File: src/rtl/pipeline_hazard_ctrl.sv
// pipeline_hazard_ctrl
//   Hazard and stall sequencer for the 5-stage RISC-V pipeline. It drives the
//   stall/flush enables of the pipeline registers, the EX-stage forwarding
//   selects, and the data-memory req/ack handshake, which has a timeout guard.
//
// Ports:
//   clk, rst              clock (rising edge), asynchronous active-high reset
//   rs1D/rs2D             ID-stage source registers
//   rs1E/rs2E/rdE         EX-stage sources / destination
//   memReadE, pcSrcE      EX load flag, EX taken branch/jump
//   rdM, regWriteM        MEM-stage destination / write enable
//   memReqM, memAckM      MEM data-memory request / completion
//   rdW, regWriteW        WB-stage destination / write enable
//   stallF..flushW        pipeline register hold/clear enables
//   forwardAE/forwardBE   operand selects: 00 regfile, 01 WB, 10 MEM
//   memReqOut             request valid to data memory
//   error                 sticky memory-timeout flag
//   stallCount            saturating count of cycles with stallF asserted
module pipeline_hazard_ctrl #(
  parameter int unsigned TIMEOUT = 64,
  parameter int unsigned CNT_W   = 16
) (
  input  logic             clk,
  input  logic             rst,
  input  logic [4:0]       rs1D,
  input  logic [4:0]       rs2D,
  input  logic [4:0]       rs1E,
  input  logic [4:0]       rs2E,
  input  logic [4:0]       rdE,
  input  logic             memReadE,
  input  logic             pcSrcE,
  input  logic [4:0]       rdM,
  input  logic             regWriteM,
  input  logic             memReqM,
  input  logic             memAckM,
  input  logic [4:0]       rdW,
  input  logic             regWriteW,
  output logic             stallF,
  output logic             stallD,
  output logic             flushD,
  output logic             stallE,
  output logic             flushE,
  output logic             stallM,
  output logic             flushW,
  output logic [1:0]       forwardAE,
  output logic [1:0]       forwardBE,
  output logic             memReqOut,
  output logic             error,
  output logic [CNT_W-1:0] stallCount
);

  localparam int unsigned WAIT_W = $clog2(TIMEOUT + 1);

  typedef enum logic [1:0] {RUN, MEM_WAIT, ERROR} state_t;

  state_t            state_q, state_d;
  logic [WAIT_W-1:0] wait_q, wait_d;
  logic              memStall;
  logic              loadUse;

  always_ff @(posedge clk or posedge rst) begin
    if (rst) begin
      state_q    <= RUN;
      wait_q     <= '0;
      error      <= 1'b0;
      stallCount <= '0;
    end else begin
      state_q <= state_d;
      wait_q  <= wait_d;
      error   <= error | (state_d == ERROR);
      if (stallF && (stallCount != '1))
        stallCount <= stallCount + 1'b1;
    end
  end

  // Counter holds the number of stalled waiting cycles so far; the RUN cycle
  // that issues the request counts as the first, so ERROR is entered once
  // the count would reach TIMEOUT without an ack.
  always_comb begin
    state_d = state_q;
    wait_d  = wait_q;
    unique case (state_q)
      RUN: begin
        if (memReqM && !memAckM) begin
          state_d = MEM_WAIT;
          wait_d  = WAIT_W'(1);
        end
      end
      MEM_WAIT: begin
        if (memAckM) begin
          state_d = RUN;
          wait_d  = '0;
        end else begin
          wait_d = wait_q + 1'b1;
          if (wait_q >= WAIT_W'(TIMEOUT - 1))
            state_d = ERROR;
        end
      end
      default: state_d = ERROR;
    endcase
  end

  assign memStall = ((state_q == RUN) && memReqM && !memAckM) ||
                    ((state_q == MEM_WAIT) && !memAckM) ||
                    (state_q == ERROR);

  assign loadUse = memReadE && (rdE != 5'd0) && ((rdE == rs1D) || (rdE == rs2D));

  always_comb begin
    stallF    = 1'b0;
    stallD    = 1'b0;
    flushD    = 1'b0;
    stallE    = 1'b0;
    flushE    = 1'b0;
    stallM    = 1'b0;
    flushW    = 1'b0;
    memReqOut = 1'b0;
    if (memStall) begin
      stallF = 1'b1;
      stallD = 1'b1;
      stallE = 1'b1;
      stallM = 1'b1;
      flushW = 1'b1;
    end else if (pcSrcE) begin
      flushD = 1'b1;
      flushE = 1'b1;
    end else if (loadUse) begin
      stallF = 1'b1;
      stallD = 1'b1;
      flushE = 1'b1;
    end
    unique case (state_q)
      RUN:      memReqOut = memReqM;
      MEM_WAIT: memReqOut = 1'b1;
      default:  memReqOut = 1'b0;
    endcase
  end

  always_comb begin
    forwardAE = 2'b00;
    forwardBE = 2'b00;
    if (regWriteM && (rdM != 5'd0) && (rdM == rs1E))
      forwardAE = 2'b10;
    else if (regWriteW && (rdW != 5'd0) && (rdW == rs1E))
      forwardAE = 2'b01;
    if (regWriteM && (rdM != 5'd0) && (rdM == rs2E))
      forwardBE = 2'b10;
    else if (regWriteW && (rdW != 5'd0) && (rdW == rs2E))
      forwardBE = 2'b01;
  end

endmodule

File: config.mk
export PLATFORM = ihp-sg13g2
export DESIGN_NAME = pipeline_hazard_ctrl
export DESIGN_NICKNAME = d
export VERILOG_FILES = /design/src/rtl/pipeline_hazard_ctrl.sv
export SDC_FILE = /design/constraint.sdc
export NUM_CORES = 1
export LEC_CHECK = 0
export BUFFER_PORTS_ARGS = -buffer_cell sg13g2_buf_2
export CAP_MARGIN = 15
export CORE_MARGIN = 25
export CORE_UTILIZATION = 50
export CTS_BUF_LIST = sg13g2_buf_16
export DETAILED_ROUTE_END_ITERATION = 16
export GPL_ROUTABILITY_DRIVEN = 0
export HOLD_SLACK_MARGIN = 0.02
export PLACE_DENSITY = 0.85
export SYNTH_ARGS = -nofsm -noshare
export SYNTH_HDL_FRONTEND = slang
export SYNTH_SLANG_ARGS = --single-unit
File: constraint.sdc
create_clock -name clk -period 1.6 [get_ports clk]
set_clock_uncertainty 0.1 [all_clocks]
set_input_delay 0.08 -clock clk [delete_from_list [all_inputs] [get_ports clk]]
set_output_delay 0.08 -clock clk [all_outputs]
set_load 0.02 [all_outputs]
Word-level counts from Yosys, hierarchy flattened --
Index checks and enable logic that the tools add are counted.
Word-level totals: flip-flop bits (word level) 26, latch bits 0, bits in writable memories 0, ROM bits 0, input port bits 43, output and inout bits 29, word-level logic and storage cells 62, memories kept 0
Cells by class: add/subtract/negate cells 2, multiply operators 0, div/mod/pow operators 0, $lt $le $gt $ge 1, equal/unequal tests 11, shift-type cells 0, mux-type cells 20, bitwise logic cells 1, reduce and logical (&&, ||, !) cells 23
Operators by type and width (number):
- equality test 5 bit | 6
- adder 16 x 1 -> 16 bit, second input constant | 1
- != test 16 bit, second input constant | 1
- nonzero test 5 bit | 3
- 2-to-1 mux 7 bit | 2
- case mux 7 bit (2 select lines) | 1
- logical AND 1 bit | 13
- 2-to-1 mux 1 bit | 10
- 2-to-1 mux 2 bit | 5
- adder 7 x 1 -> 7 bit, second input constant | 1
- >= comparator 7 x 6 -> 1 bit, second input constant | 1
- equality test 2 bit, second input constant | 2
- case mux 2 bit (2 select lines) | 1
- logical OR 1 bit | 3
- equality test 2 x 1 -> 1 bit, second input constant | 1
- logical NOT 2 bit | 1
- != test 2 bit, second input constant | 1
- case mux 1 bit (2 select lines) | 1
- AND reduction 2 bit | 1
- nonzero test 2 bit | 1
- logical NOT 1 bit | 1
- OR 1 bit | 1

Depth between registers and ports, before layout --
Gate-level depths: netlist (run 1).
depth after elaboration 7, gate-level depth with buffers 8, mapped depth without buffers 6

Worst setup path after synthesis (run 1) --
No wires, ideal clock.
path kind register -> register, from register stallCount[2], to register stallCount[1], library setup time 0.128 ns, arrival time 1.132 ns, data required time 1.372 ns, path slack 0.241 ns, cell stages (with the launch flop) 8, path buffers 1, period minus slack after synthesis 1.359 ns, cell sequence dfrbpq_1 -> and4_2 -> nand2_2 -> nor3_2 -> nand4_1 -> buf_4 -> nand3_1 -> xnor2_1
Between the ends: longest elaborated chain between the ends 2
RTL lines:
- from (decl) | line 49 | output logic [CNT_W-1:0] stallCount
- from (signal assigned) | line 72 | stallCount <= stallCount + 1'b1;
- != test 16 bit | line 71 | if (stallF && (stallCount != '1))
- logical AND 1 bit | line 71
Every way passes these cells. A chain may end at the register's enable or synchronous reset.

Final worst setup path (run 1) --
from register stallCount[2], to register stallCount[8]
Between the ends: longest elaborated chain between the ends 2, elaborated cells between the ends (all ways) 3, classes of those cells 1 x add/sub; 1 x eq/ne; 1 x reduce/logical
RTL lines:
- parallel branches: the longest is 2 deep, another holds adder 16 x 1 -> 16 bit
Several ways; the timed one is not identified.

==> results.sh, run 1 <==
export IMPL_hp_class="input pin to flip-flop"
export IMPL_reg2reg_from="stallCount[2]"
export IMPL_hold_slack_ns=0.05563
export IMPL_ir_drop_uv=4368
export IMPL_path_max_fanout=7
export IMPL_area_growth_syn_to_layout_pct=28.74
export IMPL_status="finished clean"
export IMPL_drtIter0Drc=72
export IMPL_relSlewSlack=0.9016
export IMPL_setup_viol=0
export IMPL_crit_chain="and4_2 > nand2_2 > nor3_2 > nand4_1 > buf_1 > nand3_1 > xnor2_1"
export IMPL_diodes=0
export IMPL_cts_resized=0
export IMPL_n_tap_cell=0
export IMPL_synth_fp_nets=230
export IMPL_postCtsHoldBufs=0
export IMPL_die_w_um=128.0
export IMPL_synth_seq_cells=26
export IMPL_rsz0062_at_grt="false"
export IMPL_synth_most_common_cell="dfrbpq_1"
export IMPL_cts_buffers=5
export IMPL_tritoncts="done"
export IMPL_vias_per_cell=5.549
export IMPL_grt_pass1_wl_mm=10.17
export IMPL_cts_buffer_depth=2
export IMPL_fin_setup_tns_ns=0
export IMPL_cts_sinks=26
export IMPL_cp_start_kind="flip-flop"
export IMPL_crit_path_max_incr_delay_ns=0.24
export IMPL_multi_input_area_um2=1646
export IMPL_start_util=0.5208
export IMPL_ys_top_cells_by_count="dfrbpq_1 (26), xor2_1 (24), nand3_1 (16), o21ai_1 (16), xnor2_1 (16)"
export IMPL_ys_types=29
export IMPL_hold_violations=0
export IMPL_crit_start="stallCount[2]"
export IMPL_synth_area_per_cell_um2=16.27
export IMPL_yosys_top_cells_area="dfrbpq_1 (42%), xor2_1 (11%), xnor2_1 (7.6%)"
export IMPL_regArea_um2=1274
export IMPL_cp_num_buf_inv=1
export IMPL_drv_slew=0
export IMPL_drt_wl_total_mm=6.860
export IMPL_cp_end_kind="flip-flop"
export IMPL_yosys_area_top_type="dfrbpq_1"
export IMPL_num_vias=1487
export IMPL_gr_usage_all_layers=0.05811
export IMPL_antenna_found_initial=0
export IMPL_grt_pass1_vias=1572
export IMPL_post_route_util=0.6705
export IMPL_cpLargestDelayFamily="simple AND/OR/NAND/NOR gates"
export IMPL_drive_gt1_frac=0.2985
export IMPL_required_ns=1.50
export IMPL_path_clk_slew_ns=0.02
export IMPL_period_share=0.9208
export IMPL_fanout_violations=0
export IMPL_clock_latency_ns=0.13
export IMPL_wl_per_cell_um=25.60
export IMPL_numPortBuffers=71
export IMPL_crit_slowest_cell="nand4_1"
export IMPL_fmax_ghz=0.6788
export IMPL_fillerInstances=277
export IMPL_first_pass_iters=4
export IMPL_netlist_instances=187
export IMPL_die_y_um=128.0
export IMPL_dpl_hpwl_mm=5.763
export IMPL_cts_root_buffer="buf_16"
export IMPL_die_area_um2=16390
export IMPL_synth_top_area_share=0.4186
export IMPL_synth_cell_area_um2=3043
export IMPL_yosysSeqAreaShare=0.4186
export IMPL_yosysWarnings=1
export IMPL_drc=0
export IMPL_design_core_area_um2=5842
export IMPL_overflow=0
export IMPL_critical_path_class="flip-flop to flip-flop"
export IMPL_place_ws_ns=0.1487
export IMPL_maxCapViolCount=0
export IMPL_io_pins=72
export IMPL_grt_max_degree=9
export IMPL_hold_start="memAckM"
export IMPL_worst_slew_pin_slew_ns=0.2466
export IMPL_ant_nets=0
export IMPL_h_tree_depth=2
export IMPL_layout_min_cycle_time_ns=1.473
export IMPL_fin_ws_ns=0.1268
export IMPL_synth_main_ff_cell="dfrbpq_1"
export IMPL_row_count=20
export IMPL_finalNetCount=311
export IMPL_p_per_area_nw_per_um2=514.5
export IMPL_p_leak_nw=149.9
export IMPL_postCtsSetupRepairBufs=0
export IMPL_arrival_ns=1.37
through the flow:
step | total power (W) | cell area, µm² | cells
final | 0.002016 | 3917 | 268
after global routing | 0.002089 | 3917 | 268
after CTS | 0.002031 | 3917 | 268
after detailed placement | 0.001382 | 3680 | 261
after global placement | 0.001370 | 3680 | 261
after floorplan | 0.001230 | 3043 | 187
power breakdown:
part           internal, W  switching, W  total, W
Clock             0.000459      0.000181  0.000640
Combinational     0.000153      0.000172  0.000325
Sequential        0.000991     0.0000602   0.00105
Total              0.00160      0.000413   0.00202
worst min-delay path: cells and delay by family:
family,cells,cell delay (ns)
buffers and inverters,1,0.07
AND/OR/NAND/NOR,2,0.11
metal layers:
layer | vias up | wire length, µm | global-route usage
Metal4 | 0 | 118 | 0
Metal1 | 826 | - | -
Metal5 | - | 0 | 0
Metal2 | 628 | 3795 | 0.1512
Metal3 | 33 | 2946 | 0.08863
registers in the layout (all words and copies together), names as in the netlist:
signal,flops
stallCount,16
wait_q,7
state_q,2
error,1
worst paths after layout:
check                      slack (ns)  cells after the start              to
max                              0.13                      7   stallCount[8]
min                              0.06                      3      state_q[0]
max reg2reg                      0.13                      7   stallCount[8]
min reg2reg                      0.19                      1       wait_q[3]
max in group asynchronous        0.89                      4   stallCount[2]
min in group asynchronous        0.11                      2  stallCount[13]
cells in the final DEF, fill, tap and decap left out:
cell,count
a21o_1,4
a21oi_1,5
a22oi_1,2
and2_1,6
and3_1,3
and4_1,1
and4_2,1
buf_1,8
buf_16,5
buf_2,72
dfrbpq_1,26
inv_1,11
mux2_1,4
nand2_1,9
nand2_2,1
nand2b_1,4
nand3_1,16
nand3b_1,1
nand4_1,6
nor2_1,9
nor2b_1,2
nor3_1,4
nor3_2,1
nor4_1,4
o21ai_1,16
or2_1,2
or4_1,5
xnor2_1,16
xor2_1,24
logic make-up after synthesis:
group | synth area share
multiplexers | 0.02385
AND/OR/NAND/NOR | 0.2397
flip-flops | 0.4186
AO/OA/AOI/OAI | 0.08644
XOR/XNOR | 0.1908
buffers and inverters | 0.04055
layout make-up:
class | count | share of cell area
Multi-Input combinational cell | 146 | 0.4201
Sequential cell | 26 | 0.3252
Timing Repair Buffer | 80 | 0.1816
Clock buffer | 5 | 0.05790
Inverter | 9 | 0.01251
Clock inverter | 2 | 0.002779
Power figures use the tool's default switching activity.
==> run 2: changes to the inputs <==
==> constraint.sdc (replaced) <==
create_clock -name clk -period 1.65 [get_ports clk]
set_clock_uncertainty 0.1 [all_clocks]
set_input_delay 0.0825 -clock clk [delete_from_list [all_inputs] [get_ports clk]]
set_output_delay 0.0825 -clock clk [all_outputs]
set_load 0.02 [all_outputs]
==> results.sh, run 2 (same netlist as run 1, synthesis figures left out) <==
export IMPL_status="finished clean"
export IMPL_period_share=0.8160
export IMPL_postCtsHoldBufs=0
export IMPL_cts_root_buffer="buf_16"
export IMPL_largest_register_ffs=16
export IMPL_ir_drop_uv=6166
export IMPL_layout_min_cycle_time_ns=1.346
export IMPL_rsz0062_at_grt="false"
export IMPL_final_cell_mix="buf_2 (71), dfrbpq_1 (26), xor2_1 (24)"
export IMPL_fin_ws_ns=0.3037
export IMPL_die_w_um=128.0
export IMPL_relSlewSlack=0.8640
export IMPL_drt_wl_total_mm=6.768
export IMPL_grt_pass1_wl_mm=10.16
export IMPL_fillerInstances=295
export IMPL_fanout_violations=0
export IMPL_path_clk_slew_ns=0.02
export IMPL_overflow=0
export IMPL_gr_usage_all_layers=0.05679
export IMPL_arrival_ns=1.27
export IMPL_antenna_found_initial=0
export IMPL_n_tap_cell=0
export IMPL_p_per_area_nw_per_um2=494.7
export IMPL_cts_buffers=5
export IMPL_io_pins=72
export IMPL_numPortBuffers=71
export IMPL_diodes=0
export IMPL_largest_registers="stallCount: 16 flops, wait_q: 7 flops, state_q: 2 flops"
export IMPL_vias_per_cell=5.607
export IMPL_reg2reg_from="stallCount[1]"
export IMPL_drv_slew=0
export IMPL_postCtsSetupRepairBufs=0
export IMPL_dpl_hpwl_mm=5.687
export IMPL_area_growth_syn_to_layout_pct=29.52
export IMPL_timing_rr_end="stallCount[0]"
export IMPL_hold_violations=0
export IMPL_row_count=20
export IMPL_h_tree_depth=2
export IMPL_ant_nets=0
export IMPL_drc=0
export IMPL_grt_max_degree=9
export IMPL_crit_start="stallCount[1]"
export IMPL_hp_class="input pin to flip-flop"
export IMPL_finalNetCount=310
export IMPL_start_util=0.5208
export IMPL_fin_setup_tns_ns=0
export IMPL_endpoint="stallCount[0]"
export IMPL_design_core_area_um2=5842
export IMPL_cts_resized=0
export IMPL_fmax_ghz=0.7428
export IMPL_drive_gt1_frac=0.3034
export IMPL_required_ns=1.57
export IMPL_final_common_cell="buf_2"
export IMPL_tritoncts="done"
export IMPL_cp_end_kind="flip-flop"
export IMPL_setup_viol=0
export IMPL_worst_slew_pin_slew_ns=0.3409
export IMPL_drtIter0Drc=86
export IMPL_clock_latency_ns=0.13
export IMPL_regMostFlops="stallCount"
export IMPL_maxCapViolCount=0
export IMPL_first_pass_iters=4
export IMPL_critical_path_class="flip-flop to flip-flop"
export IMPL_p_leak_nw=146.1
export IMPL_die_y_um=128.0
export IMPL_num_vias=1497
export IMPL_ff2ff_path_depth=7
export IMPL_place_ws_ns=0.2176
export IMPL_wl_per_cell_um=25.35
export IMPL_cp_start_kind="flip-flop"
export IMPL_cts_buffer_depth=2
export IMPL_r2r_setup_slack_ns=0.30
export IMPL_cts_sinks=26
export IMPL_path_max_fanout=6
export IMPL_die_area_um2=16390
export IMPL_grt_pass1_vias=1579
-- run 2: changes by cell type in the layout (fill, tap and decap cells not counted), sizes merged --
cell	delta
buf	-1
-- run 2: worst max-delay path, cell delays in order, from the launching register on --
cell and delay (ns):
dfrbpq_1 0.21, and4_2 0.22, nand2_2 0.07, nor3_2 0.12, nand4_1 0.15, buf_1 0.15
a21o_1 0.13, and2_1 0.07
-- run 2: routing by layer --
layer	global-route usage	share of wire	up-vias	routed length, µm
Metal1	-	-	828	-
Metal2	0.1445	0.55	653	3718
Metal3	0.08908	0.44	16	2999
Metal4	0	0.0074	0	50
Metal5	0	0	-	0
-- run 2: cell type report --
| class | instances | area (µm²) | area share |
|---|---|---|---|
| clock buffers | 5 | 226.8 | 0.05755 |
| clock inverters | 2 | 10.89 | 0.002762 |
| inverters | 9 | 48.99 | 0.01243 |
| multi-input cells | 146 | 1646 | 0.4176 |
| flip-flops and latches | 26 | 1274 | 0.3232 |
| repair buffers | 79 | 734.8 | 0.1865 |
-- run 2: worst min path at each step --
stage / startpoint / endpoint / slack, ns / depth (start not counted)
2_1_floorplan: memAckM / state_q[0] / 0.11 / 2
3_3_place_gp: stallCount[3] / stallCount[3] / 0.18 / 1
3_5_place_dp: stallCount[3] / stallCount[3] / 0.19 / 1
4_1_cts: memAckM / state_q[0] / 0.05 / 3
5_1_grt: memAckM / state_q[0] / 0.06 / 3
6_report: memAckM / state_q[0] / 0.06 / 3
-- run 2: power breakdown --
part	switching, W	internal, W	total (W)
combinational	0.000160	0.000153	0.000313
sequential	0.0000557	0.000961	0.00102
clock	0.000175	0.000445	0.000620
-- run 2: through the flow --
step                      hold slack (ns)  power, W  std cells  cell area [µm²]    util
after floorplan                    0.1059  0.001193        187             3043       -
after global placement             0.1792  0.001333        260             3703  0.6339
after detailed placement           0.1867  0.001339        260             3703  0.6339
after CTS                         0.05202  0.001961        267             3941  0.6745
after global routing              0.05814  0.002019        267             3941  0.6745
final                             0.05998  0.001949        267             3941  0.6745
==> run 3: changes to the inputs <==
--- a/config.mk
+++ b/config.mk
@@ -5,6 +5,7 @@
 export SDC_FILE = /design/constraint.sdc
 export NUM_CORES = 1
 export LEC_CHECK = 0
+export ABC_AREA = 1
 export BUFFER_PORTS_ARGS = -buffer_cell sg13g2_buf_2
 export CAP_MARGIN = 15
 export CORE_MARGIN = 25
@@ -13,7 +14,7 @@
 export DETAILED_ROUTE_END_ITERATION = 16
 export GPL_ROUTABILITY_DRIVEN = 0
 export HOLD_SLACK_MARGIN = 0.02
-export PLACE_DENSITY = 0.85
+export PLACE_DENSITY = 0.83
 export SYNTH_ARGS = -nofsm -noshare
 export SYNTH_HDL_FRONTEND = slang
 export SYNTH_SLANG_ARGS = --single-unit
==> constraint.sdc (replaced) <==
create_clock -name clk -period 1.35 [get_ports clk]
set_clock_uncertainty 0.1 [all_clocks]
set_input_delay 0.0675 -clock clk [delete_from_list [all_inputs] [get_ports clk]]
set_output_delay 0.0675 -clock clk [all_outputs]
set_load 0.02 [all_outputs]
==> results.sh, run 3 <==
export IMPL_status="finished with violations"
export IMPL_violations="negative setup slack"
export IMPL_cp_start_kind="flip-flop"
export IMPL_pwr_share_seq=0.531
export IMPL_p_per_area_nw_per_um2=403.9
export IMPL_rsz0062_at_grt="true"
export IMPL_required_ns=1.27
export IMPL_largest_register_ffs=16
export IMPL_switching_share=0.1482
export IMPL_total_power_w=0.001918
export IMPL_h_tree_depth=2
export IMPL_area_growth_syn_to_layout_pct=41.82
export IMPL_final_common_cell="buf_2"
export IMPL_dpl_instance_area_um2=4286
export IMPL_period_share=1.128
export IMPL_arrival_ns=1.44
export IMPL_crit_chain="nand3_1 > nor3_2 > nand4_1 > nor3_2 > nand3_1 > nor2_2 > nand2_2 > nand2_2 > buf_8 > nand2_1 > nand2_1"
export IMPL_internal_power_w=0.001634
export IMPL_yosysWarnings=1
export IMPL_n_tap_cell=0
export IMPL_numPortBuffers=71
export IMPL_postCtsHoldBufs=0
export IMPL_hold_slack_ns=0.08384
export IMPL_cts_buffer_depth=2
export IMPL_yosysSeqAreaShare=0.3803
export IMPL_crit_slowest_cell="dfrbpq_2"
export IMPL_ff2ff_path_depth=11
export IMPL_path_clk_slew_ns=0.02
export IMPL_synth_top_area_share=0.3803
export IMPL_start_util=0.5201
export IMPL_power_switching_w=0.0002843
export IMPL_crit_path_max_incr_delay_ns=0.18
export IMPL_cp_num_buf_inv=1
export IMPL_fillerInstances=316
export IMPL_grt_pass1_vias=1976
export IMPL_fanout_violations=0
export IMPL_stdcell_area_um2=4750
export IMPL_critical_path_class="flip-flop to flip-flop"
export IMPL_first_pass_iters=4
export IMPL_hold_end="wait_q[0]"
export IMPL_ys_top_cells_by_count="inv_1 (35), nand3_1 (27), dfrbpq_1 (26), nand2_2 (22), xnor2_1 (21)"
export IMPL_synth_area_per_cell_um2=13.73
export IMPL_cpLargestDelayFamily="simple AND/OR/NAND/NOR gates"
export IMPL_cp_depth=11
export IMPL_netlist_instances=244
export IMPL_finalNetCount=417
export IMPL_die_area_um2=17380
export IMPL_yosys_area_top_type="dfrbpq_1"
export IMPL_placed_cells=348
export IMPL_num_vias=1987
export IMPL_dpl_hpwl_mm=6.724
export IMPL_overflow=0
export IMPL_maxCapViolCount=0
export IMPL_ir_drop_uv=7462
export IMPL_setup_viol=16
export IMPL_drtIter0Drc=82
export IMPL_p_comb_frac=0.070
export IMPL_antenna_found_initial=0
export IMPL_io_pins=72
export IMPL_hp_class="input pin to flip-flop"
export IMPL_largest_registers="stallCount: 16 flops, wait_q: 7 flops, state_q: 2 flops"
export IMPL_grt_pass1_wl_mm=12.57
export IMPL_clkPwrFrac=0.399
export IMPL_hold_start="memAckM"
export IMPL_ant_nets=0
export IMPL_synth_main_ff_cell="dfrbpq_1"
export IMPL_ys_types=26
export IMPL_hold_depth=4
export IMPL_cts_root_buffer="buf_16"
export IMPL_vias_per_cell=5.299
export IMPL_timing_rr_end="stallCount[10]"
export IMPL_synth_most_common_cell="inv_1"
export IMPL_synth_cell_area_um2=3349
export IMPL_layout_min_cycle_time_ns=1.523
export IMPL_fmax_ghz=0.6566
export IMPL_drive_gt1_frac=0.3547
export IMPL_final_cell_mix="buf_2 (75), buf_1 (49), inv_1 (34)"
export IMPL_row_count=21
export IMPL_design_core_area_um2=6439
export IMPL_synth_fp_nets=287
export IMPL_p_leak_nw=137.3
export IMPL_synth_seq_cells=26
export IMPL_relSlewSlack=0.8822
export IMPL_drv_slew=0
export IMPL_cts_sinks=26
export IMPL_grt_max_degree=9
export IMPL_hold_violations=0
export IMPL_fin_cells=375
export IMPL_gr_usage_all_layers=0.06414
export IMPL_yosys_top_cells_area="dfrbpq_1 (38%), xnor2_1 (9.1%), nand3_1 (7.3%)"
export IMPL_worst_slew_pin_slew_ns=0.2954
export IMPL_path_max_fanout=7
export IMPL_cp_end_kind="flip-flop"
export IMPL_die_y_um=131.8
export IMPL_drc=0
export IMPL_regMostFlops="stallCount"
export IMPL_cts_buffers=5
export IMPL_wl_per_cell_um=22.54
export IMPL_diodes=0
export IMPL_clock_latency_ns=0.13
export IMPL_tritoncts="done"
export IMPL_die_w_um=131.8
export IMPL_reg2reg_from="stallCount[0]"
export IMPL_r2r_setup_slack_ns=-0.17
export IMPL_fin_ws_ns=-0.1730
export IMPL_drt_wl_total_mm=8.454
run 3: cell types whose count changed in the layout (fill, tap and decap cells not counted), moves of 7 or more:
| cell | delta |
|---|---|
| buf_1 | +43 |
| inv_1 | +23 |
| nand2_1 | +7 |
| nand2_2 | +24 |
| nand3_1 | +11 |
| nor2_1 | +7 |
| nor3_2 | +7 |
| xor2_1 | -9 |
run 3: power by group through the flow:
| stage | Sequential [W] | Combinational [W] | Clock (W) |
|---|---|---|---|
| floorplan | 0.00103 | 0.0000615 | 0 |
| global route | 0.00102 | 0.000147 | 0.000806 |
| global placement | 0.00103 | 0.000129 | 0 |
| detailed placement | 0.00103 | 0.000134 | 0 |
| CTS | 0.00102 | 0.000134 | 0.000779 |
| finish | 0.00102 | 0.000135 | 0.000765 |
run 3: routing by layer:
layer   vias to the layer above  routed length (µm)  share of wire  track usage
Metal5                        -                  38         0.0045            0
Metal4                        4                 232          0.027            0
Metal3                       52                3159           0.37      0.09144
Metal2                      864                5024           0.59       0.1749
Metal1                     1067                   -              -            -
run 3: layout make-up:
type                    instances  area [µm²]  area share
clock buffers                   5       226.8     0.04775
clock inverters                 3       16.33    0.003438
inverters                      35       197.8     0.04163
multi-input cells             177        1892      0.3984
flip-flops and latches         26        1281      0.2697
repair buffers                129        1136      0.2391
run 3: worst register-to-register path: cells and delay by family (launching register included):
kind	cells	stage delay [ns]
buf+inv	1	0.09
flops	1	0.18
simple gates	10	1.02
run 3: through the flow:
step             util  setup TNS, ns  worst slack [ns]
2_1_floorplan       -         -3.012           -0.2213
3_3_place_gp   0.6655        -0.1788          -0.09853
5_1_grt        0.7377         -4.661           -0.3237
4_1_cts        0.7222        -0.9096          -0.06961
6_report       0.7377         -2.505           -0.1730
3_5_place_dp   0.6655         -1.026           -0.1482
run 3: cells by family after synthesis:
family / Yosys count / share of synthesized area
flops: 26 / 0.3803
buf+inv: 41 / 0.07693
xor+xnor: 36 / 0.1560
compound gates: 26 / 0.07526
simple gates: 115 / 0.3115
run 3: timing repair:
action                     4_1_cts  5_1_grt
setup buffers                   14        8
gates cloned                     0        0
gates resized for setup          4       15
setup endpoints to repair       18       23
pin swaps                        3        9
run 3: worst max path at each step:
stage	start	slack (ns)	to
2_1_floorplan	stallCount[0]	-0.22	stallCount[8]
3_3_place_gp	stallCount[2]	-0.1	stallCount[14]
3_5_place_dp	stallCount[0]	-0.15	stallCount[14]
4_1_cts	stallCount[0]	-0.07	stallCount[0]
5_1_grt	stallCount[0]	-0.32	stallCount[12]
6_report	stallCount[0]	-0.17	stallCount[10]
